`src/rtl/mips_dbg_pkg.sv`:
```
// Shared encodings for the MIPS run controller: command opcodes, run states,
// halt reasons and the trace entry width helper.
package mips_dbg_pkg;

    localparam logic [1:0] OP_HALT  = 2'd0;
    localparam logic [1:0] OP_RUN   = 2'd1;
    localparam logic [1:0] OP_STEP  = 2'd2;
    localparam logic [1:0] OP_CLEAR = 2'd3;

    localparam logic [1:0] ST_IDLE   = 2'd0;
    localparam logic [1:0] ST_RUN    = 2'd1;
    localparam logic [1:0] ST_STEP   = 2'd2;
    localparam logic [1:0] ST_HALTED = 2'd3;

    localparam logic [1:0] RSN_NONE      = 2'd0;
    localparam logic [1:0] RSN_CMD       = 2'd1;
    localparam logic [1:0] RSN_BP        = 2'd2;
    localparam logic [1:0] RSN_STEP_DONE = 2'd3;

    function automatic int trace_entry_w(input int data_w);
        return 2 * data_w;
    endfunction

endpackage

```
`src/rtl/mips_trace_buf.sv`:
```
// Circular trace buffer: push overwrites the oldest entry when full, pop
// returns the oldest entry one cycle later with a single-cycle valid.
module mips_trace_buf
    import mips_dbg_pkg::*;
#(
    parameter int ENTRY_W = 64,
    parameter int DEPTH   = 16,
    localparam int AW     = $clog2(DEPTH)
) (
    input  logic               clk,
    input  logic               rst_n,
    input  logic               i_clear,
    input  logic               i_push,
    input  logic [ENTRY_W-1:0] i_push_data,
    input  logic               i_pop,
    output logic               o_rd_valid,
    output logic [ENTRY_W-1:0] o_rd_data,
    output logic [AW:0]        o_count,
    output logic               o_wrapped
);

    localparam logic [AW:0] FULL_CNT = (AW + 1)'(DEPTH);
    localparam logic [AW:0] ZERO_CNT = (AW + 1)'(0);
    localparam logic [AW-1:0] PTR_ONE = AW'(1);

    logic [ENTRY_W-1:0] r_mem [DEPTH];
    logic [AW-1:0]      r_wr_ptr;
    logic [AW-1:0]      r_rd_ptr;
    logic [AW:0]        r_count;
    logic               r_wrapped;
    logic               r_rd_valid;
    logic [ENTRY_W-1:0] r_rd_data;
    logic               w_full;
    logic               w_pop_ok;

    assign w_full   = (r_count == FULL_CNT);
    assign w_pop_ok = i_pop && (r_count != ZERO_CNT);

    // Storage array; contents are don't-care until written.
    always_ff @(posedge clk) begin
        if (i_push) begin
            r_mem[r_wr_ptr] <= i_push_data;
        end
    end

    // Pointers, occupancy, wrap flag and registered read port.
    always_ff @(posedge clk or negedge rst_n) begin
        if (!rst_n) begin
            r_wr_ptr   <= '0;
            r_rd_ptr   <= '0;
            r_count    <= '0;
            r_wrapped  <= 1'b0;
            r_rd_valid <= 1'b0;
            r_rd_data  <= '0;
        end else if (i_clear) begin
            r_wr_ptr   <= '0;
            r_rd_ptr   <= '0;
            r_count    <= '0;
            r_wrapped  <= 1'b0;
            r_rd_valid <= 1'b0;
        end else begin
            r_rd_valid <= w_pop_ok;
            if (w_pop_ok) begin
                r_rd_data <= r_mem[r_rd_ptr];
            end
            if (i_push) begin
                r_wr_ptr <= r_wr_ptr + PTR_ONE;
            end
            // A full push drops the oldest entry, so the read side moves too.
            if (w_pop_ok || (i_push && w_full)) begin
                r_rd_ptr <= r_rd_ptr + PTR_ONE;
            end
            case ({i_push, w_pop_ok})
                2'b10:   r_count <= w_full ? r_count : r_count + (AW + 1)'(1);
                2'b01:   r_count <= r_count - (AW + 1)'(1);
                default: r_count <= r_count;
            endcase
            if (i_push && w_full && !w_pop_ok) begin
                r_wrapped <= 1'b1;
            end
        end
    end

    assign o_rd_valid = r_rd_valid;
    assign o_rd_data  = r_rd_data;
    assign o_count    = r_count;
    assign o_wrapped  = r_wrapped;

endmodule

```
`src/rtl/mips_run_ctrl.sv`:
```
// Run controller for the single-cycle MIPS core: gates core_en for RUN/STEP,
// halts on command, breakpoint or step exhaustion, and traces executed cycles.
module mips_run_ctrl
    import mips_dbg_pkg::*;
#(
    parameter int DATA_W      = 32,
    parameter int TRACE_DEPTH = 16,
    parameter int CNT_W       = 16,
    parameter int NUM_BP      = 2,
    localparam int TCW        = $clog2(TRACE_DEPTH) + 1,
    localparam int EW         = trace_entry_w(DATA_W)
) (
    input  logic                     clk,
    input  logic                     rst_n,
    input  logic                     cmd_valid,
    output logic                     cmd_ready,
    input  logic [1:0]               cmd_op,
    input  logic [CNT_W-1:0]         cmd_count,
    input  logic [NUM_BP-1:0]        bp_en,
    input  logic [NUM_BP*DATA_W-1:0] bp_addr,
    input  logic [DATA_W-1:0]        pc_in,
    input  logic [DATA_W-1:0]        alu_in,
    output logic                     core_en,
    output logic [1:0]               run_state,
    output logic [1:0]               halt_reason,
    output logic                     cmd_err,
    output logic [DATA_W-1:0]        cycle_count,
    input  logic                     trace_rd_en,
    output logic                     trace_rd_valid,
    output logic [EW-1:0]            trace_rd_data,
    output logic [TCW-1:0]           trace_count,
    output logic                     trace_wrapped
);

    logic [1:0]        r_state;
    logic              r_core_en;
    logic [1:0]        r_reason;
    logic              r_err;
    logic [DATA_W-1:0] r_cycles;
    logic [CNT_W-1:0]  r_rem;

    logic [1:0]        w_state_n;
    logic [1:0]        w_reason_n;
    logic [CNT_W-1:0]  w_rem_n;
    logic              w_err_n;
    logic              w_clear;
    logic              w_bp_hit;
    logic              w_halt_cmd;

    assign cmd_ready  = 1'b1;
    assign w_halt_cmd = cmd_valid && (cmd_op == OP_HALT);

    // Breakpoint comparators on the raw PC; only live while the core executes.
    always_comb begin
        w_bp_hit = 1'b0;
        for (int i = 0; i < NUM_BP; i++) begin
            if (bp_en[i] && (pc_in == bp_addr[i*DATA_W +: DATA_W])) begin
                w_bp_hit = r_core_en;
            end else begin
                w_bp_hit = w_bp_hit;
            end
        end
    end

    // Next-state decode; terminating events ranked CMD > BP > STEP_DONE.
    always_comb begin
        w_state_n  = r_state;
        w_reason_n = r_reason;
        w_rem_n    = r_rem;
        w_err_n    = 1'b0;
        w_clear    = 1'b0;
        if (r_core_en) begin
            w_rem_n = (r_state == ST_STEP) ? r_rem - CNT_W'(1) : r_rem;
            w_err_n = cmd_valid && !w_halt_cmd;
            if (w_halt_cmd) begin
                w_state_n  = ST_HALTED;
                w_reason_n = RSN_CMD;
            end else if (w_bp_hit) begin
                w_state_n  = ST_HALTED;
                w_reason_n = RSN_BP;
            end else if ((r_state == ST_STEP) && (r_rem == CNT_W'(1))) begin
                w_state_n  = ST_HALTED;
                w_reason_n = RSN_STEP_DONE;
            end else begin
                w_state_n  = r_state;
            end
        end else if (cmd_valid) begin
            case (cmd_op)
                OP_RUN: begin
                    w_state_n = ST_RUN;
                end
                OP_STEP: begin
                    w_state_n = ST_STEP;
                    w_rem_n   = (cmd_count == '0) ? CNT_W'(1) : cmd_count;
                end
                OP_CLEAR: begin
                    w_clear    = 1'b1;
                    w_reason_n = RSN_NONE;
                end
                default: begin
                    w_state_n = r_state;
                end
            endcase
        end else begin
            w_state_n = r_state;
        end
    end

    // Control registers; core_en tracks the next state so it is glitch-free.
    always_ff @(posedge clk or negedge rst_n) begin
        if (!rst_n) begin
            r_state   <= ST_IDLE;
            r_core_en <= 1'b0;
            r_reason  <= RSN_NONE;
            r_err     <= 1'b0;
            r_rem     <= '0;
            r_cycles  <= '0;
        end else begin
            r_state   <= w_state_n;
            r_core_en <= (w_state_n == ST_RUN) || (w_state_n == ST_STEP);
            r_reason  <= w_reason_n;
            r_err     <= w_err_n;
            r_rem     <= w_rem_n;
            if (w_clear) begin
                r_cycles <= '0;
            end else if (r_core_en) begin
                r_cycles <= r_cycles + DATA_W'(1);
            end else begin
                r_cycles <= r_cycles;
            end
        end
    end

    mips_trace_buf #(
        .ENTRY_W (EW),
        .DEPTH   (TRACE_DEPTH)
    ) u_trace (
        .clk         (clk),
        .rst_n       (rst_n),
        .i_clear     (w_clear),
        .i_push      (r_core_en),
        .i_push_data ({pc_in, alu_in}),
        .i_pop       (trace_rd_en && !r_core_en),
        .o_rd_valid  (trace_rd_valid),
        .o_rd_data   (trace_rd_data),
        .o_count     (trace_count),
        .o_wrapped   (trace_wrapped)
    );

    assign core_en     = r_core_en;
    assign run_state   = r_state;
    assign halt_reason = r_reason;
    assign cmd_err     = r_err;
    assign cycle_count = r_cycles;

endmodule

```
`config.mk`:
```
export PLATFORM = ihp-sg13g2
export DESIGN_NAME = mips_run_ctrl
export DESIGN_NICKNAME = d
export VERILOG_FILES = /design/src/rtl/mips_dbg_pkg.sv /design/src/rtl/mips_trace_buf.sv /design/src/rtl/mips_run_ctrl.sv
export SDC_FILE = /design/constraint.sdc
export NUM_CORES = 1
export LEC_CHECK = 0
export ABC_CLOCK_PERIOD_IN_PS = 1400
export BUFFER_PORTS_ARGS = -buffer_cell sg13g2_buf_2
export CORE_AREA = 18 18 723 585
export DETAILED_ROUTE_END_ITERATION = 10
export DIE_AREA = 0 0 741 603
export PLACE_DENSITY = 0.51
export SLEW_MARGIN = 20
export SYNTH_ARGS = -nofsm -noshare
export SYNTH_HDL_FRONTEND = slang
export SYNTH_SLANG_ARGS = --single-unit
```
`constraint.sdc`:
```
create_clock -name clk -period 1.4 [get_ports clk]
set_input_delay 0.28 -clock clk [delete_from_list [all_inputs] [get_ports clk]]
set_output_delay 0.28 -clock clk [all_outputs]
set_load 0.05 [all_outputs]
```
Word level (Yosys, flattened, before mapping)
Memory sizes are Yosys's and may differ from the RTL's. A register that Yosys moved wholly into a read port is not among the register bits.
Cells that the tools add are included.
- $add $sub $neg: 6
- equal/unequal tests: 15
- mux-type cells: 37
- bitwise gates (word level): 1
- reduce and logical (&&, ||, !) cells: 29
- operators with widths (cell ; number):
    $mux W16 ; 5
    $eq A32 B32 Y1 ; 2
    $mux W32 ; 2
    $add A32 B1 Y32 const B ; 1
    $mux W2 ; 11
    $eq A16 B1 Y1 const B ; 1
    $logic_not A16 Y1 ; 1
    $mux W4 ; 4
    $sub A16 B1 Y16 const B ; 1
    $reduce_bool A2 Y1 ; 6
    $mux W1 ; 11
    $eq A2 B2 Y1 const B ; 5
    $mux W5 ; 2
    $pmux W5 S2 ; 1
    $logic_and A1 B1 Y1 ; 9
    $add A4 B1 Y4 const B ; 2
    $eq A2 B1 Y1 const B ; 3
    $reduce_and A3 Y1 ; 2
    $add A5 B1 Y5 const B ; 1
    $eq A5 B5 Y1 const B ; 1
    $reduce_bool A5 Y1 ; 1
    $sub A5 B1 Y5 const B ; 1
    $logic_not A1 Y1 ; 4
    $ne A4 B1 Y1 const B ; 1
    8 further kinds ; 10
- register bits: 69
- memory bits (writable): 1024
- input port bits: 152
- output and inout bits: 110
- word-level logic and storage cells: 100
- memories: 1
- memories (memory ; depth ; width ; read ports ; clocked after Yosys merged registers in ; wr ports ; RTL line ; text):
    u_trace.r_mem ; 16 ; 64 ; 1 ; 1 ; 1 ; mips_trace_buf.sv:26 ; logic [ENTRY_W-1:0] r_mem [DEPTH];

Depth between registers and ports, before layout
Gate-level depths: netlist (run 1).
- depth after elaboration: 9
- mapped depth: 11
- gate-level depth less buffers: 6

By module
A second synthesis (run 1) with hierarchy kept.
- cell total of the unflattened synthesis: 3954
- area, all modules: 100365.4 µm²
- modules (own cells, without submodules) (module ; times used ; cells each ; area an instance (µm²) ; sequential area each (µm²)):
    mips_trace_buf ; 1 ; 3510 ; 93695.8 ; 54034.6
    mips_run_ctrl ; 1 ; 444 ; 6669.5 ; 2645.4

Worst setup path before layout (run 1)
OpenSTA, ideal clock, no wires.
- kind: reg-to-reg
- start point: reg r_cycles[3], in the netlist cycle_count[3]
- end point: reg r_cycles[31], in the netlist cycle_count[31]
- library setup time: 0.122 ns
- arrival: 1.535 ns
- data required time: 1.278 ns
- slack: -0.256 ns
- stages on the path, launching flop included: 12
- buffers on the path: 5
- period minus slack after synthesis: 1.656 ns
- path through: dfrbpq_1 -> buf_8 -> and4_1 -> buf_2 -> nand4_1 -> buf_4 -> nor3_2 -> buf_8 -> nand3_1 -> buf_4 -> nor3_2 -> mux2_1
- word-level cells in the longest chain between the ends: 3
- ends and longest elaborated chain (what ; RTL line ; text):
    start, declared ; mips_run_ctrl.sv:39 ; logic [DATA_W-1:0] r_cycles;
    start signal, assigned ; mips_run_ctrl.sv:127 ; r_cycles <= r_cycles + DATA_W'(1);
    start signal, assigned ; mips_run_ctrl.sv:129 ; r_cycles <= r_cycles;
    $add A32 B1 Y32 ; mips_run_ctrl.sv:127 ;
    $mux W32 ; mips_run_ctrl.sv:126 ; end else if (r_core_en) begin
    $mux W32 ; mips_run_ctrl.sv:124 ; if (w_clear) begin
Every way passes these cells. The select of a mux whose other input is x is not followed.
A chain may end at the register's enable or synchronous reset.

Worst setup path after layout (run 1)
- start point: reg r_core_en, in the netlist core_en
- end point: reg u_trace.r_wr_ptr[0]
- word-level cells in the longest chain between the ends: 2
- elaborated cells between the ends (all ways): 3
- classes of those cells: mux: 2; reduce/logical: 1
- ends and longest elaborated chain (what ; RTL line ; text):
    start, declared ; mips_run_ctrl.sv:36 ; logic r_core_en;
    start signal, assigned ; mips_run_ctrl.sv:120 ; r_core_en <= (w_state_n == ST_RUN) || (w_state_n == ST_STEP);
    $mux W1 ; mips_run_ctrl.sv:72 ; if (r_core_en) begin
    $mux W4 or $reduce_bool A2 Y1 (tied branches) ; - ;
    end signal, assigned ; mips_trace_buf.sv:67 ; r_wr_ptr <= r_wr_ptr + PTR_ONE;
    end, declared ; mips_trace_buf.sv:27 ; logic [AW-1:0] r_wr_ptr;
Several ways; a longest one is shown, not always the timed one.

==> results of run 1 <==
-- flip-flops by register name, indices dropped and copies added (netlist names) --
| register | cells |
|---|---|
| cmd_err | 1 |
| core_en | 1 |
| cycle_count | 32 |
| halt_reason | 2 |
| r_rem | 16 |
| run_state | 2 |
| u_trace.o_count | 5 |
| u_trace.o_rd_data | 64 |
| u_trace.o_rd_valid | 1 |
| u_trace.o_wrapped | 1 |
| u_trace.r_mem | 1024 |
| u_trace.r_rd_ptr | 4 |
| u_trace.r_wr_ptr | 4 |
-- report_power, final --
group,internal [mW],switching [mW]
logic,28.2,19.4
registers,65.1,4.99
clock network,21.8,10.9
total,115,35.3
-- worst max-delay path, stage by stage (launching register included) --
cell	delay [ps]
sg13g2_dfrbpq_2	200
sg13g2_buf_8	90
sg13g2_inv_4	30
sg13g2_nor2_2	100
sg13g2_buf_1	100
sg13g2_buf_1	80
sg13g2_buf_1	70
sg13g2_buf_1	60
sg13g2_buf_1	60
sg13g2_buf_1	70
sg13g2_buf_1	60
sg13g2_buf_1	60
sg13g2_buf_1	70
sg13g2_buf_1	70
sg13g2_buf_1	60
sg13g2_buf_1	70
sg13g2_buf_1	70
sg13g2_a21o_1	60
-- cell type report --
class                   count  area (sq um)  area share
multi-input cells        2332         38000       0.286
tie cells                1025          7440      0.0559
repair buffers           1301         21000       0.158
clock buffers             210          9500      0.0714
inverters                  63           367     0.00275
flip-flops and latches   1157         56700       0.426
-- worst max-delay path by stage --
stage / startpoint / endpoint / slack [ps]
4_1_cts: u_trace.r_rd_ptr[2]$_DFFE_PN0P_ / u_trace.o_rd_data[58]$_DFFE_PN0P_ / -80
3_3_place_gp: pc_in[17] / halt_reason[1]$_DFFE_PN0P_ / -700
5_1_grt: core_en$_DFF_PN0_ / u_trace.r_wr_ptr[0]$_DFFE_PN0P_ / -190
2_1_floorplan: cycle_count[3]$_DFFE_PN0P_ / cycle_count[31]$_DFFE_PN0P_ / -120
3_5_place_dp: pc_in[17] / core_en$_DFF_PN0_ / -660
6_report: core_en$_DFF_PN0_ / u_trace.r_wr_ptr[0]$_DFFE_PN0P_ / -110
-- layout by cell type, fill, tap and decap left out, types with 24 or more instances in the layout --
| cell | instances |
|---|---|
| sg13g2_xnor2_1 | 60 |
| sg13g2_inv_1 | 60 |
| sg13g2_buf_2 | 393 |
| sg13g2_dlygate4sd3_1 | 31 |
| sg13g2_o21ai_1 | 206 |
| sg13g2_nand4_1 | 24 |
| sg13g2_tiehi | 1025 |
| sg13g2_mux4_1 | 187 |
| sg13g2_nor2_1 | 75 |
| sg13g2_mux2_1 | 1141 |
| sg13g2_a221oi_1 | 53 |
| sg13g2_dfrbpq_1 | 1144 |
| sg13g2_nor2_2 | 28 |
| sg13g2_buf_1 | 425 |
| sg13g2_nand2b_1 | 90 |
| sg13g2_buf_4 | 53 |
| sg13g2_nand3_1 | 93 |
| sg13g2_a21oi_1 | 38 |
| sg13g2_nand2_1 | 123 |
| sg13g2_nand2_2 | 24 |
| sg13g2_buf_16 | 379 |
| sg13g2_buf_8 | 230 |
-- layer usage --
| metal | vias to the layer above | wire [microns] | global-route usage |
|---|---|---|---|
| Metal3 | 197 | 114000 | 0.119 |
| Metal1 | 18616 | - | - |
| Metal2 | 16298 | 115000 | 0.138 |
| Metal4 | 8 | 960 | 0.0000910 |
| Metal5 | - | 64 | 0 |
-- logic make-up after synthesis --
group                  count (synthesis)
other                                  1
flip-flops                          1157
AO/OA/AOI/OAI                        348
AND/OR/NAND/NOR                      576
multiplexers                        1333
XOR/XNOR                              75
buffers and inverters                514
-- repair_timing --
action	CTS	global route
setup endpoints to repair	267	897
pin swaps	61	103
gates resized for setup	142	392
hold buffers	11	20
hold endpoints to repair	18	23
setup buffers	29	187
==> impl_metrics.prom, run 1 <==
# TYPE chip_impl_metric gauge
chip_impl_metric{name="dieHeight",unit="microns"} 603
chip_impl_metric{name="power.static_leakage",unit="nW"} 17700
chip_impl_info{name="netlist_top_cells_count",value="sg13g2_dfrbpq_1 (1,157), sg13g2_mux2_1 (1,146), sg13g2_buf_2 (212), sg13g2_o21ai_1 (206), sg13g2_mux4_1 (187)"} 1
chip_impl_metric{name="place.detailed.instances",unit=""} 5645
chip_impl_metric{name="cts_sinks",unit=""} 1157
chip_impl_metric{name="track_usage",unit=""} 0.0641
chip_impl_metric{name="core_region_area",unit="sq um"} 397000
chip_impl_info{name="hold-path-endpoint",value="u_trace.r_mem[15][8]$_DFFE_PP_"} 1
chip_impl_metric{name="synth_simple_gate_area_frac",unit=""} 0.0507
chip_impl_info{name="worst_setup_start_kind",value="register"} 1
chip_impl_metric{name="path_clk_slew",unit="ps"} 30
chip_impl_metric{name="synth_mux_area_frac",unit=""} 0.282
chip_impl_metric{name="postLayoutCellArea",unit="sq um"} 133000
chip_impl_metric{name="clk_path_buf_depth",unit=""} 4
chip_impl_metric{name="cts_htree_levels",unit=""} 5
chip_impl_info{name="ys_dominant_reg_cell",value="sg13g2_dfrbpq_1"} 1
chip_impl_metric{name="achievable-frequency",unit="MHz"} 664
chip_impl_metric{name="synth-compound-area-share",unit=""} 0.0357
chip_impl_metric{name="pin_count",unit=""} 262
chip_impl_info{name="outcome",value="finished, violations left"} 1
chip_impl_metric{name="finalSetupViolCount",unit=""} 35
chip_impl_metric{name="instances_no_fill",unit=""} 6088
chip_impl_metric{name="fin_worst_hold_slack",unit="ps"} 91.6
chip_impl_metric{name="finalNetCount",unit=""} 6226
chip_impl_metric{name="die_width",unit="microns"} 741
chip_impl_metric{name="grt_overflow_total",unit=""} 0
chip_impl_metric{name="distinct_cells_synth",unit=""} 37
chip_impl_metric{name="finalHoldViolations",unit=""} 0
chip_impl_metric{name="via_count_of_the_first_global_routing_pass",unit=""} 38274
chip_impl_metric{name="post_synth_top_area_share",unit=""} 0.573
chip_impl_metric{name="setup-tns-final",unit="ps"} -1250
chip_impl_metric{name="grt_pass1_wl",unit="microns"} 324000
chip_impl_info{name="holdCritPathClass",value="primary input to register"} 1
chip_impl_metric{name="yosysWarnings",unit=""} 1
chip_impl_metric{name="path_max_fanout",unit=""} 6
chip_impl_metric{name="setup.reg_to_reg.worst_slack",unit="ps"} -110
chip_impl_metric{name="worst_skew_pair.late_latency",unit="ps"} 440
chip_impl_info{name="grt_setup_unrepaired",value="yes"} 1
chip_impl_metric{name="min_path_cells",unit=""} 2
chip_impl_metric{name="post-route-drc-count",unit=""} 0
chip_impl_info{name="post-synth-top-count-cell",value="sg13g2_dfrbpq_1"} 1
chip_impl_metric{name="dpl_cell_area",unit="sq um"} 116000
chip_impl_metric{name="worst_ep_arrival_time",unit="ps"} 1810
chip_impl_metric{name="fin_ws",unit="ps"} -106
chip_impl_metric{name="post_synth_xor_area_fraction",unit=""} 0.0110
chip_impl_metric{name="num_antenna_cells",unit=""} 0
chip_impl_info{name="worst_r2r_endpoint",value="u_trace.r_wr_ptr[0]$_DFFE_PN0P_"} 1
chip_impl_info{name="holdCritStartpoint",value="alu_in[8]"} 1
chip_impl_metric{name="routed_via_density",unit=""} 5.77
chip_impl_metric{name="place_congestion",unit=""} 0.449
chip_impl_info{name="synth.top_cells.by_area",value="sg13g2_dfrbpq_1 (57%), sg13g2_mux2_1 (21%), sg13g2_mux4_1 (7.2%), sg13g2_buf_2 (1.9%), sg13g2_o21ai_1 (1.9%)"} 1
chip_impl_metric{name="first_pass_iters",unit=""} 4
chip_impl_metric{name="max_transition_viols_final",unit=""} 0
chip_impl_metric{name="std_cell_rows",unit=""} 149
chip_impl_metric{name="starting_density_of_the_core",unit=""} 0.249
chip_impl_metric{name="detailedRoute.firstIterationViolations",unit=""} 1278
chip_impl_metric{name="final_min_period_over_clock_period",unit=""} 1.08
chip_impl_metric{name="synth.cell_area",unit="sq um"} 98900
chip_impl_metric{name="flip_flop_and_latch_count_after_synthesis",unit=""} 1157
chip_impl_metric{name="grt_max_degree",unit=""} 17
chip_impl_metric{name="worst_ir_drop_vdd",unit="mV"} 24.7
chip_impl_metric{name="max_cap_viol_count",unit=""} 0
chip_impl_metric{name="dp_slack",unit="ps"} -657
chip_impl_info{name="largest_family_of_logic_cells_by_synthesized_area",value="multiplexers"} 1
chip_impl_metric{name="syn_inst",unit=""} 4004
chip_impl_info{name="failed_checks",value="max-fanout violations, negative setup slack"} 1
chip_impl_metric{name="port-buffer-count",unit=""} 260
chip_impl_metric{name="die-area",unit="sq um"} 447000
chip_impl_info{name="clock-root-buffer",value="sg13g2_buf_16"} 1
chip_impl_metric{name="synth-seq-area-share",unit=""} 0.573
chip_impl_metric{name="nWellTaps",unit=""} 0
chip_impl_metric{name="num_vias",unit=""} 35119
chip_impl_metric{name="finalClockSkew",unit="ps"} 23.6
chip_impl_metric{name="cp.required",unit="ps"} 1710
chip_impl_info{name="post-synth-top-area-cell",value="sg13g2_dfrbpq_1"} 1
chip_impl_metric{name="rr_worst_depth",unit=""} 17
chip_impl_metric{name="layout-drive-gt1-share",unit=""} 0.194
chip_impl_info{name="worst_setup_path_end_kind",value="register"} 1
chip_impl_metric{name="wl_per_cell",unit="microns"} 37.7
chip_impl_metric{name="n_fill_cell",unit=""} 24443
chip_impl_metric{name="antenna_left",unit=""} 0
chip_impl_metric{name="max_slew_margin",unit=""} 0.815
chip_impl_metric{name="max_fanout_violation_count",unit=""} 1
chip_impl_metric{name="syn_avg_cell_area",unit="sq um"} 24.7
chip_impl_metric{name="synthToLayoutAreaGrowth",unit="%"} 34.5
chip_impl_info{name="critical_path.reg2reg.startpoint",value="core_en$_DFF_PN0_"} 1
chip_impl_metric{name="antenna_violations_before_repair",unit=""} 5
chip_impl_metric{name="report.power.total",unit="mW"} 150
chip_impl_metric{name="cellPowerDensity",unit="nW/um^2"} 1130
chip_impl_metric{name="cts_inserted_buffers",unit=""} 194
chip_impl_metric{name="fin_util",unit=""} 0.335
chip_impl_metric{name="timing_worst_slew_pin_value",unit="ps"} 465
chip_impl_info{name="criticalPathCategory",value="register to register"} 1
chip_impl_metric{name="routed_wirelength",unit="microns"} 230000
chip_impl_metric{name="place.detailed.hpwl",unit="microns"} 173000
chip_impl_info{name="tritoncts",value="done"} 1
chip_impl_metric{name="min_tclk_post_route",unit="ps"} 1510
Note: power is estimated with default switching activity, not from simulation.
==> run 2, diff against run 1 <==
Settings changed: ABC_AREA set to 1, CORE_AREA 18 18 723 585 to 18 18 719 582, DIE_AREA 0 0 741 603 to 0 0 737 600.
==> run 2 against run 1 <==
The run still ends with max-fanout violations, negative setup slack unresolved. First-iteration DRC count grew 71%. Sequential power shrank 2%. Maximum frequency down 2.3%. Die area is 1.0% lower. Utilization grew 1.1 points. Flip-flop and latch count did not move. Clock power about the same. Area after synthesis shrank 1.0%. Total power fell by 1.8%. Largest power group unchanged.
==> impl_metrics.prom, run 2 <==
# TYPE chip_impl_metric gauge
chip_impl_info{name="worst_r2r_endpoint",value="cycle_count[25]$_DFFE_PN0P_"} 1
chip_impl_metric{name="die_width",unit="microns"} 737
chip_impl_metric{name="fin_util",unit=""} 0.346
chip_impl_metric{name="grt_max_degree",unit=""} 17
chip_impl_metric{name="synth-seq-area-share",unit=""} 0.579
chip_impl_metric{name="cts_sinks",unit=""} 1157
chip_impl_info{name="crit_path_cell_trace",value="nand3_1 > nor3_2 > nand4_1 > nor3_2 > nand4_1 > buf_4 > nor2_2 > buf_2 > nand2_2 > nor2b_2 > nand2_2 > o21ai_1"} 1
chip_impl_metric{name="post-route-drc-count",unit=""} 0
chip_impl_metric{name="syn_avg_cell_area",unit="sq um"} 15.8
chip_impl_info{name="clock-root-buffer",value="sg13g2_buf_16"} 1
chip_impl_metric{name="synthToLayoutAreaGrowth",unit="%"} 38.7
chip_impl_metric{name="num_vias",unit=""} 48220
chip_impl_metric{name="std_cell_rows",unit=""} 148
chip_impl_metric{name="finalSetupViolCount",unit=""} 37
chip_impl_metric{name="distinct_cells_synth",unit=""} 32
chip_impl_info{name="layout.cells.most_common_list",value="sg13g2_dfrbpq_1 (1,139), sg13g2_o21ai_1 (1,124), sg13g2_nand2_1 (1,123)"} 1
chip_impl_metric{name="min_path_cells",unit=""} 3
chip_impl_metric{name="place_congestion",unit=""} 0.462
chip_impl_metric{name="clk_path_buf_depth",unit=""} 4
chip_impl_info{name="worst_setup_start_kind",value="register"} 1
chip_impl_info{name="outcome",value="finished, violations left"} 1
chip_impl_metric{name="dieHeight",unit="microns"} 600
chip_impl_info{name="critical_path.top_delay_family",value="simple AND/OR/NAND/NOR gates"} 1
chip_impl_metric{name="grt_pass1_wl",unit="microns"} 389000
chip_impl_metric{name="first_pass_iters",unit=""} 7
chip_impl_metric{name="layout-drive-gt1-share",unit=""} 0.173
chip_impl_metric{name="starting_density_of_the_core",unit=""} 0.250
chip_impl_metric{name="largest_register_ffs",unit=""} 1024
chip_impl_metric{name="max_transition_viols_final",unit=""} 0
chip_impl_metric{name="synth.cell_area",unit="sq um"} 97900
chip_impl_metric{name="cts_inserted_buffers",unit=""} 194
chip_impl_metric{name="grt_overflow_total",unit=""} 0
chip_impl_metric{name="pin_count",unit=""} 262
chip_impl_info{name="critical_path.reg2reg.startpoint",value="cycle_count[2]$_DFFE_PN0P_"} 1
chip_impl_metric{name="setup-tns-final",unit="ps"} -1340
chip_impl_metric{name="num_antenna_cells",unit=""} 0
chip_impl_metric{name="syn_inst",unit=""} 6186
chip_impl_metric{name="worst_ir_drop_vdd",unit="mV"} 36.8
chip_impl_metric{name="setup.reg_to_reg.worst_slack",unit="ps"} -140
chip_impl_metric{name="final_min_period_over_clock_period",unit=""} 1.10
chip_impl_metric{name="post_synth_top_area_share",unit=""} 0.579
chip_impl_metric{name="power.static_leakage",unit="nW"} 17000
chip_impl_metric{name="finalClockSkew",unit="ps"} 15.8
chip_impl_metric{name="routed_wirelength",unit="microns"} 271000
chip_impl_metric{name="timing.critical_path.slowest_cell_delay",unit="ps"} 180
chip_impl_info{name="holdCritPathClass",value="primary input to register"} 1
chip_impl_info{name="post-synth-top-area-cell",value="sg13g2_dfrbpq_1"} 1
chip_impl_metric{name="die-area",unit="sq um"} 442000
chip_impl_metric{name="max_cap_viol_count",unit=""} 0
chip_impl_metric{name="worst_ep_arrival_time",unit="ps"} 1840
chip_impl_info{name="failed_checks",value="max-fanout violations, negative setup slack"} 1
chip_impl_metric{name="cellPowerDensity",unit="nW/um^2"} 1090
chip_impl_metric{name="crit_buf_inv",unit=""} 2
chip_impl_metric{name="max_fanout_violation_count",unit=""} 1
chip_impl_metric{name="routed_via_density",unit=""} 5.71
chip_impl_info{name="registers.top_by_ff_count",value="u_trace.r_mem"} 1
chip_impl_info{name="tritoncts",value="done"} 1
chip_impl_metric{name="detailedRoute.firstIterationViolations",unit=""} 2190
chip_impl_info{name="netlist_top_cells_count",value="sg13g2_nand2_1 (1,159), sg13g2_dfrbpq_1 (1,157), sg13g2_o21ai_1 (1,124), sg13g2_nor2_1 (611), sg13g2_a21oi_1 (498)"} 1
chip_impl_info{name="hold-path-endpoint",value="u_trace.r_mem[9][16]$_DFFE_PP_"} 1
chip_impl_metric{name="min_tclk_post_route",unit="ps"} 1540
chip_impl_metric{name="max_slew_margin",unit=""} 0.840
chip_impl_info{name="grt_setup_unrepaired",value="yes"} 1
chip_impl_info{name="post-synth-top-count-cell",value="sg13g2_nand2_1"} 1
chip_impl_metric{name="rr_worst_depth",unit=""} 12
chip_impl_metric{name="flip_flop_and_latch_count_after_synthesis",unit=""} 1157
chip_impl_info{name="ys_dominant_reg_cell",value="sg13g2_dfrbpq_1"} 1
chip_impl_metric{name="achievable-frequency",unit="MHz"} 649
chip_impl_metric{name="fin_worst_hold_slack",unit="ps"} 76.6
chip_impl_metric{name="core_region_area",unit="sq um"} 392000
chip_impl_metric{name="track_usage",unit=""} 0.0764
chip_impl_metric{name="report.power.total",unit="mW"} 148
chip_impl_metric{name="wl_per_cell",unit="microns"} 32.1
chip_impl_metric{name="worst_skew_pair.late_latency",unit="ps"} 430
chip_impl_metric{name="place.detailed.hpwl",unit="microns"} 208000
chip_impl_metric{name="path_max_fanout",unit=""} 3
chip_impl_metric{name="via_count_of_the_first_global_routing_pass",unit=""} 49685
chip_impl_metric{name="timing_worst_slew_pin_value",unit="ps"} 402
chip_impl_metric{name="finalHoldViolations",unit=""} 0
chip_impl_info{name="criticalPathCategory",value="register to register"} 1
chip_impl_metric{name="path_clk_slew",unit="ps"} 30
chip_impl_info{name="synth.top_cells.by_area",value="sg13g2_dfrbpq_1 (58%), sg13g2_o21ai_1 (10%), sg13g2_nand2_1 (8.6%), sg13g2_a21oi_1 (4.6%), sg13g2_nor2_1 (4.5%)"} 1
chip_impl_info{name="critPathSlowestCell",value="sg13g2_dfrbpq_2"} 1
chip_impl_metric{name="antenna_left",unit=""} 0
chip_impl_metric{name="fin_ws",unit="ps"} -141
chip_impl_metric{name="n_fill_cell",unit=""} 25035
chip_impl_metric{name="nWellTaps",unit=""} 0
chip_impl_info{name="final_common_cell",value="sg13g2_dfrbpq_1"} 1
chip_impl_metric{name="finalNetCount",unit=""} 8588
chip_impl_info{name="holdCritStartpoint",value="alu_in[16]"} 1
chip_impl_metric{name="dp_slack",unit="ps"} -697
chip_impl_metric{name="port-buffer-count",unit=""} 260
chip_impl_metric{name="yosysWarnings",unit=""} 1
chip_impl_metric{name="cp.required",unit="ps"} 1700
chip_impl_metric{name="antenna_violations_before_repair",unit=""} 3
chip_impl_metric{name="cts_htree_levels",unit=""} 5
chip_impl_info{name="worst_setup_path_end_kind",value="register"} 1
## run 2: cell count changes in the layout (fill, tap and decap cells not counted), sizes merged, moves of 35 or more
cell and delta:
inv +333, xnor2 -40, a21oi +442, o21ai +918, nand2 +1016, nand4 +45, nor4 +54, mux2 -1137
mux4 -187, nor2 +513, buf +287, nand3 +91, a221oi -35, a22oi +54
## run 2: power breakdown
| part | internal [mW] | switching (mW) | total (mW) |
|---|---|---|---|
| Clock | 21.7 | 11.1 | 32.8 |
| Combinational | 21.2 | 24.6 | 45.8 |
| Sequential | 64.0 | 4.97 | 69.0 |
| Total | 107 | 40.7 | 148 |
## run 2: worst max-delay path by stage
stage,start,endpoint,slack [ps],depth (start not counted)
after floorplan,cycle_count[0]$_DFFE_PN0P_,cycle_count[25]$_DFFE_PN0P_,-230,14
after global placement,pc_in[25],halt_reason[0]$_DFFE_PN0P_,-740,14
after detailed placement,pc_in[25],halt_reason[1]$_DFFE_PN0P_,-700,13
after CTS,cycle_count[2]$_DFFE_PN0P_,cycle_count[18]$_DFFE_PN0P_,-100,11
after global routing,cycle_count[2]$_DFFE_PN0P_,cycle_count[17]$_DFFE_PN0P_,-300,11
final,cycle_count[2]$_DFFE_PN0P_,cycle_count[25]$_DFFE_PN0P_,-140,12
## run 2: per-layer routing
| layer | vias to the layer above | GRT usage | wire length (microns) |
|---|---|---|---|
| Metal5 | - | 0 | 48 |
| Metal4 | 6 | 0.000525 | 4890 |
| Metal3 | 697 | 0.135 | 129000 |
| Metal2 | 22578 | 0.172 | 137000 |
| Metal1 | 24939 | - | - |
## run 2: cell families after synthesis
family          share of synthesized area
simple gates                        0.184
flops                               0.579
xor+xnor                          0.00356
compound gates                      0.166
other cells                     0.0000742
mux                               0.00167
buf+inv                            0.0656
## run 2: final cells by class
type | count | area (sq um) | share of cell area
Inverter | 393 | 2220 | 0.0164
Multi-Input combinational cell | 4077 | 35700 | 0.263
Clock inverter | 3 | 16.3 | 0.000120
Tie cell | 1025 | 7440 | 0.0548
Sequential cell | 1157 | 56700 | 0.418
Clock buffer | 209 | 9480 | 0.0698
Timing Repair Buffer | 1588 | 24100 | 0.178
## run 2: what timing repair did
action / CTS / global route
setup buffers: 35 / 125
pin swaps: 53 / 226
hold buffers: 29 / 1
endpoints found under the hold margin: 63 / 1
resized for setup: 197 / 511
endpoints found under the setup margin: 534 / 513
## run 2: per-stage QoR
| step | cell area (sq um) | cells |
|---|---|---|
| finish | 136000 | 8452 |
| global placement | 119000 | 8070 |
| floorplan | 105000 | 7210 |
| global route | 136000 | 8452 |
| CTS | 130000 | 8347 |
| detailed placement | 119000 | 8074 |
## run 2: worst register-to-register path, stage by stage (launching register included)
cell and delay [ps]:
sg13g2_dfrbpq_2 180, sg13g2_nand3_1 130, sg13g2_nor3_2 110, sg13g2_nand4_1 170, sg13g2_nor3_2 130, sg13g2_nand4_1 130
sg13g2_buf_4 120, sg13g2_nor2_2 60, sg13g2_buf_2 90, sg13g2_nand2_2 50, sg13g2_nor2b_2 80, sg13g2_nand2_2 70
sg13g2_o21ai_1 80
==> run 3, diff against run 2 <==
Settings changed: SKIP_LAST_GASP set to 1.
==> run 3 against run 2 <==
Final area grew 2.8%. Worst setup slack lost 1.8 ps. Maximum frequency shrank 0.12%. Die area is the same. Largest cell class unchanged. The run still ends with max-fanout violations, negative setup slack unresolved. Global-route usage is essentially flat. Via count grew 0.45%.
==> impl_metrics.prom, run 3 (synthesis gave the netlist of run 2 again) <==
# TYPE chip_impl_metric gauge
chip_impl_info{name="outcome",value="finished, violations left"} 1
chip_impl_info{name="failed_checks",value="max-fanout violations, negative setup slack"} 1
chip_impl_metric{name="path_max_fanout",unit=""} 3
chip_impl_info{name="critical_path.reg2reg.startpoint",value="cycle_count[2]$_DFFE_PN0P_"} 1
chip_impl_metric{name="dieHeight",unit="microns"} 600
chip_impl_metric{name="cp.required",unit="ps"} 1700
chip_impl_metric{name="place.detailed.hpwl",unit="microns"} 208000
chip_impl_metric{name="starting_density_of_the_core",unit=""} 0.250
chip_impl_metric{name="dpl_cell_area",unit="sq um"} 119000
chip_impl_metric{name="setup.reg_to_reg.worst_slack",unit="ps"} -140
chip_impl_metric{name="min_path_cells",unit=""} 3
chip_impl_info{name="clock-root-buffer",value="sg13g2_buf_16"} 1
chip_impl_info{name="holdCritStartpoint",value="alu_in[16]"} 1
chip_impl_metric{name="antenna_violations_before_repair",unit=""} 3
chip_impl_metric{name="fin_util",unit=""} 0.356
chip_impl_metric{name="postLayoutCellArea",unit="sq um"} 140000
chip_impl_info{name="tritoncts",value="done"} 1
chip_impl_metric{name="dp_slack",unit="ps"} -697
chip_impl_metric{name="std_cell_rows",unit=""} 148
chip_impl_metric{name="clk_path_buf_depth",unit=""} 4
chip_impl_info{name="worst_r2r_endpoint",value="cycle_count[25]$_DFFE_PN0P_"} 1
chip_impl_info{name="layout.cells.most_common_list",value="sg13g2_dfrbpq_1 (1,138), sg13g2_o21ai_1 (1,124), sg13g2_nand2_1 (1,083)"} 1
chip_impl_info{name="holdCritPathClass",value="primary input to register"} 1
chip_impl_info{name="worst_setup_path_end_kind",value="register"} 1
chip_impl_metric{name="max_transition_viols_final",unit=""} 0
chip_impl_metric{name="track_usage",unit=""} 0.0764
chip_impl_metric{name="first_pass_iters",unit=""} 5
chip_impl_metric{name="report.power.total",unit="mW"} 149
chip_impl_metric{name="grt_max_degree",unit=""} 17
chip_impl_metric{name="cts_sinks",unit=""} 1157
chip_impl_metric{name="path_clk_slew",unit="ps"} 30
chip_impl_metric{name="grt_pass1_wl",unit="microns"} 389000
chip_impl_metric{name="routed_wirelength",unit="microns"} 273000
chip_impl_metric{name="cellPowerDensity",unit="nW/um^2"} 1060
chip_impl_info{name="worst_setup_start_kind",value="register"} 1
chip_impl_metric{name="antenna_left",unit=""} 0
chip_impl_metric{name="layout-drive-gt1-share",unit=""} 0.189
chip_impl_metric{name="pin_count",unit=""} 262
chip_impl_metric{name="power.static_leakage",unit="nW"} 16900
chip_impl_metric{name="core_region_area",unit="sq um"} 392000
chip_impl_metric{name="max_cap_viol_count",unit=""} 0
chip_impl_info{name="hold-path-endpoint",value="u_trace.r_mem[9][16]$_DFFE_PP_"} 1
chip_impl_metric{name="finalSetupViolCount",unit=""} 37
chip_impl_metric{name="achievable-frequency",unit="MHz"} 648
chip_impl_metric{name="synthToLayoutAreaGrowth",unit="%"} 42.6
chip_impl_metric{name="routed_via_density",unit=""} 5.70
chip_impl_metric{name="worst_ir_drop_vdd",unit="mV"} 57.0
chip_impl_metric{name="port-buffer-count",unit=""} 260
chip_impl_metric{name="finalHoldViolations",unit=""} 0
chip_impl_metric{name="largest_register_ffs",unit=""} 1024
chip_impl_metric{name="die-area",unit="sq um"} 442000
chip_impl_metric{name="worst_ep_arrival_time",unit="ps"} 1840
chip_impl_metric{name="cts_htree_levels",unit=""} 5
chip_impl_info{name="registers.top_by_ff_count",value="u_trace.r_mem"} 1
chip_impl_info{name="final_common_cell",value="sg13g2_dfrbpq_1"} 1
chip_impl_metric{name="post-route-drc-count",unit=""} 0
chip_impl_metric{name="finalNetCount",unit=""} 8639
chip_impl_metric{name="instances_no_fill",unit=""} 8503
chip_impl_metric{name="grt_overflow_total",unit=""} 0
chip_impl_metric{name="max_fanout_violation_count",unit=""} 1
chip_impl_metric{name="die_width",unit="microns"} 737
chip_impl_metric{name="nWellTaps",unit=""} 0
chip_impl_metric{name="pwr-share-seq",unit=""} 0.464
chip_impl_metric{name="num_antenna_cells",unit=""} 0
chip_impl_metric{name="power.switching",unit="mW"} 41.0
chip_impl_metric{name="place_congestion",unit=""} 0.462
chip_impl_metric{name="via_count_of_the_first_global_routing_pass",unit=""} 49681
chip_impl_metric{name="place.detailed.instances",unit=""} 8074
chip_impl_metric{name="min_tclk_post_route",unit="ps"} 1540
chip_impl_metric{name="combPwrFrac",unit=""} 0.315
chip_impl_metric{name="fin_ws",unit="ps"} -143
chip_impl_metric{name="final_min_period_over_clock_period",unit=""} 1.10
chip_impl_info{name="criticalPathCategory",value="register to register"} 1
chip_impl_metric{name="max_slew_margin",unit=""} 0.840
chip_impl_metric{name="num_vias",unit=""} 48436
chip_impl_metric{name="detailedRoute.firstIterationViolations",unit=""} 2362
chip_impl_metric{name="finalClockSkew",unit="ps"} 17.3
chip_impl_metric{name="wl_per_cell",unit="microns"} 32.1
chip_impl_info{name="grt_setup_unrepaired",value="yes"} 1
chip_impl_metric{name="power_switching_share",unit=""} 0.276
chip_impl_metric{name="intPower",unit="mW"} 108
chip_impl_metric{name="rr_worst_depth",unit=""} 12
chip_impl_metric{name="timing_worst_slew_pin_value",unit="ps"} 400
chip_impl_metric{name="p_clk_frac",unit=""} 0.221
chip_impl_metric{name="worst_skew_pair.late_latency",unit="ps"} 430
chip_impl_metric{name="cts_inserted_buffers",unit=""} 194
==> run 3: worst max-delay path by stage <==
stage                               start                     endpoint  slack, ps  cells after the start
2_1_floorplan  cycle_count[0]$_DFFE_PN0P_  cycle_count[25]$_DFFE_PN0P_       -230                     14
4_1_cts        cycle_count[2]$_DFFE_PN0P_  cycle_count[18]$_DFFE_PN0P_       -100                     11
5_1_grt        cycle_count[2]$_DFFE_PN0P_  cycle_count[17]$_DFFE_PN0P_       -300                     11
3_3_place_gp                    pc_in[25]   halt_reason[0]$_DFFE_PN0P_       -740                     14
3_5_place_dp                    pc_in[25]   halt_reason[1]$_DFFE_PN0P_       -700                     13
6_report       cycle_count[2]$_DFFE_PN0P_  cycle_count[25]$_DFFE_PN0P_       -140                     12
==> run 3: what timing repair did <==
| action | 4_1_cts | 5_1_grt |
|---|---|---|
| gates resized for setup | 181 | 857 |
| hold endpoints to repair | 63 | 1 |
| setup buffers | 35 | 181 |
| pin swaps | 50 | 246 |
| endpoints found under the setup margin | 534 | 508 |
| hold buffers | 29 | 1 |
==> run 3: area by class of cell <==
cell class                      count  area [sq um]
Timing Repair Buffer             1639         27500
Tie cell                         1025          7440
Fill cell                       24764        252000
Inverter                          393          2230
Multi-Input combinational cell   4077         36100
Clock inverter                      3          16.3
Sequential cell                  1157         56700
Clock buffer                      209          9480
==> run 3: per-stage QoR <==
step | hold WS (ps) | TNS (ps)
floorplan | 266 | -1820
global placement | 275 | -51750
detailed placement | 278 | -49970
CTS | 0.477 | -1500
global route | -0.844 | -25910
finish | 65.6 | -1740
==> run 3: layer usage <==
metal,wire length (microns),vias to the layer above,global-route usage
Metal4,5170,5,0.000525
Metal3,129000,704,0.135
Metal1,-,25026,-
Metal5,55,-,0
Metal2,139000,22701,0.173
==> run 3: worst max-delay path: stages, from the launching register on <==
cell and delay [ps]:
sg13g2_dfrbpq_2 180, sg13g2_nand3_1 130, sg13g2_nor3_2 110, sg13g2_nand4_1 170, sg13g2_nor3_2 130, sg13g2_nand4_1 130
sg13g2_buf_4 120, sg13g2_nor2_2 60, sg13g2_buf_2 90, sg13g2_nand2_2 50, sg13g2_nor2b_2 80, sg13g2_nand2_2 70
sg13g2_o21ai_1 80
==> run 3: power groups by stage <==
stage	logic (mW)	registers, mW	clock network [mW]
3_3_place_gp	38.2	68.9	0
3_5_place_dp	38.7	69.2	0
5_1_grt	51.2	70.1	34.3
6_report	46.8	69.0	32.8
4_1_cts	40.4	68.9	33.0
2_1_floorplan	19.4	69.3	0
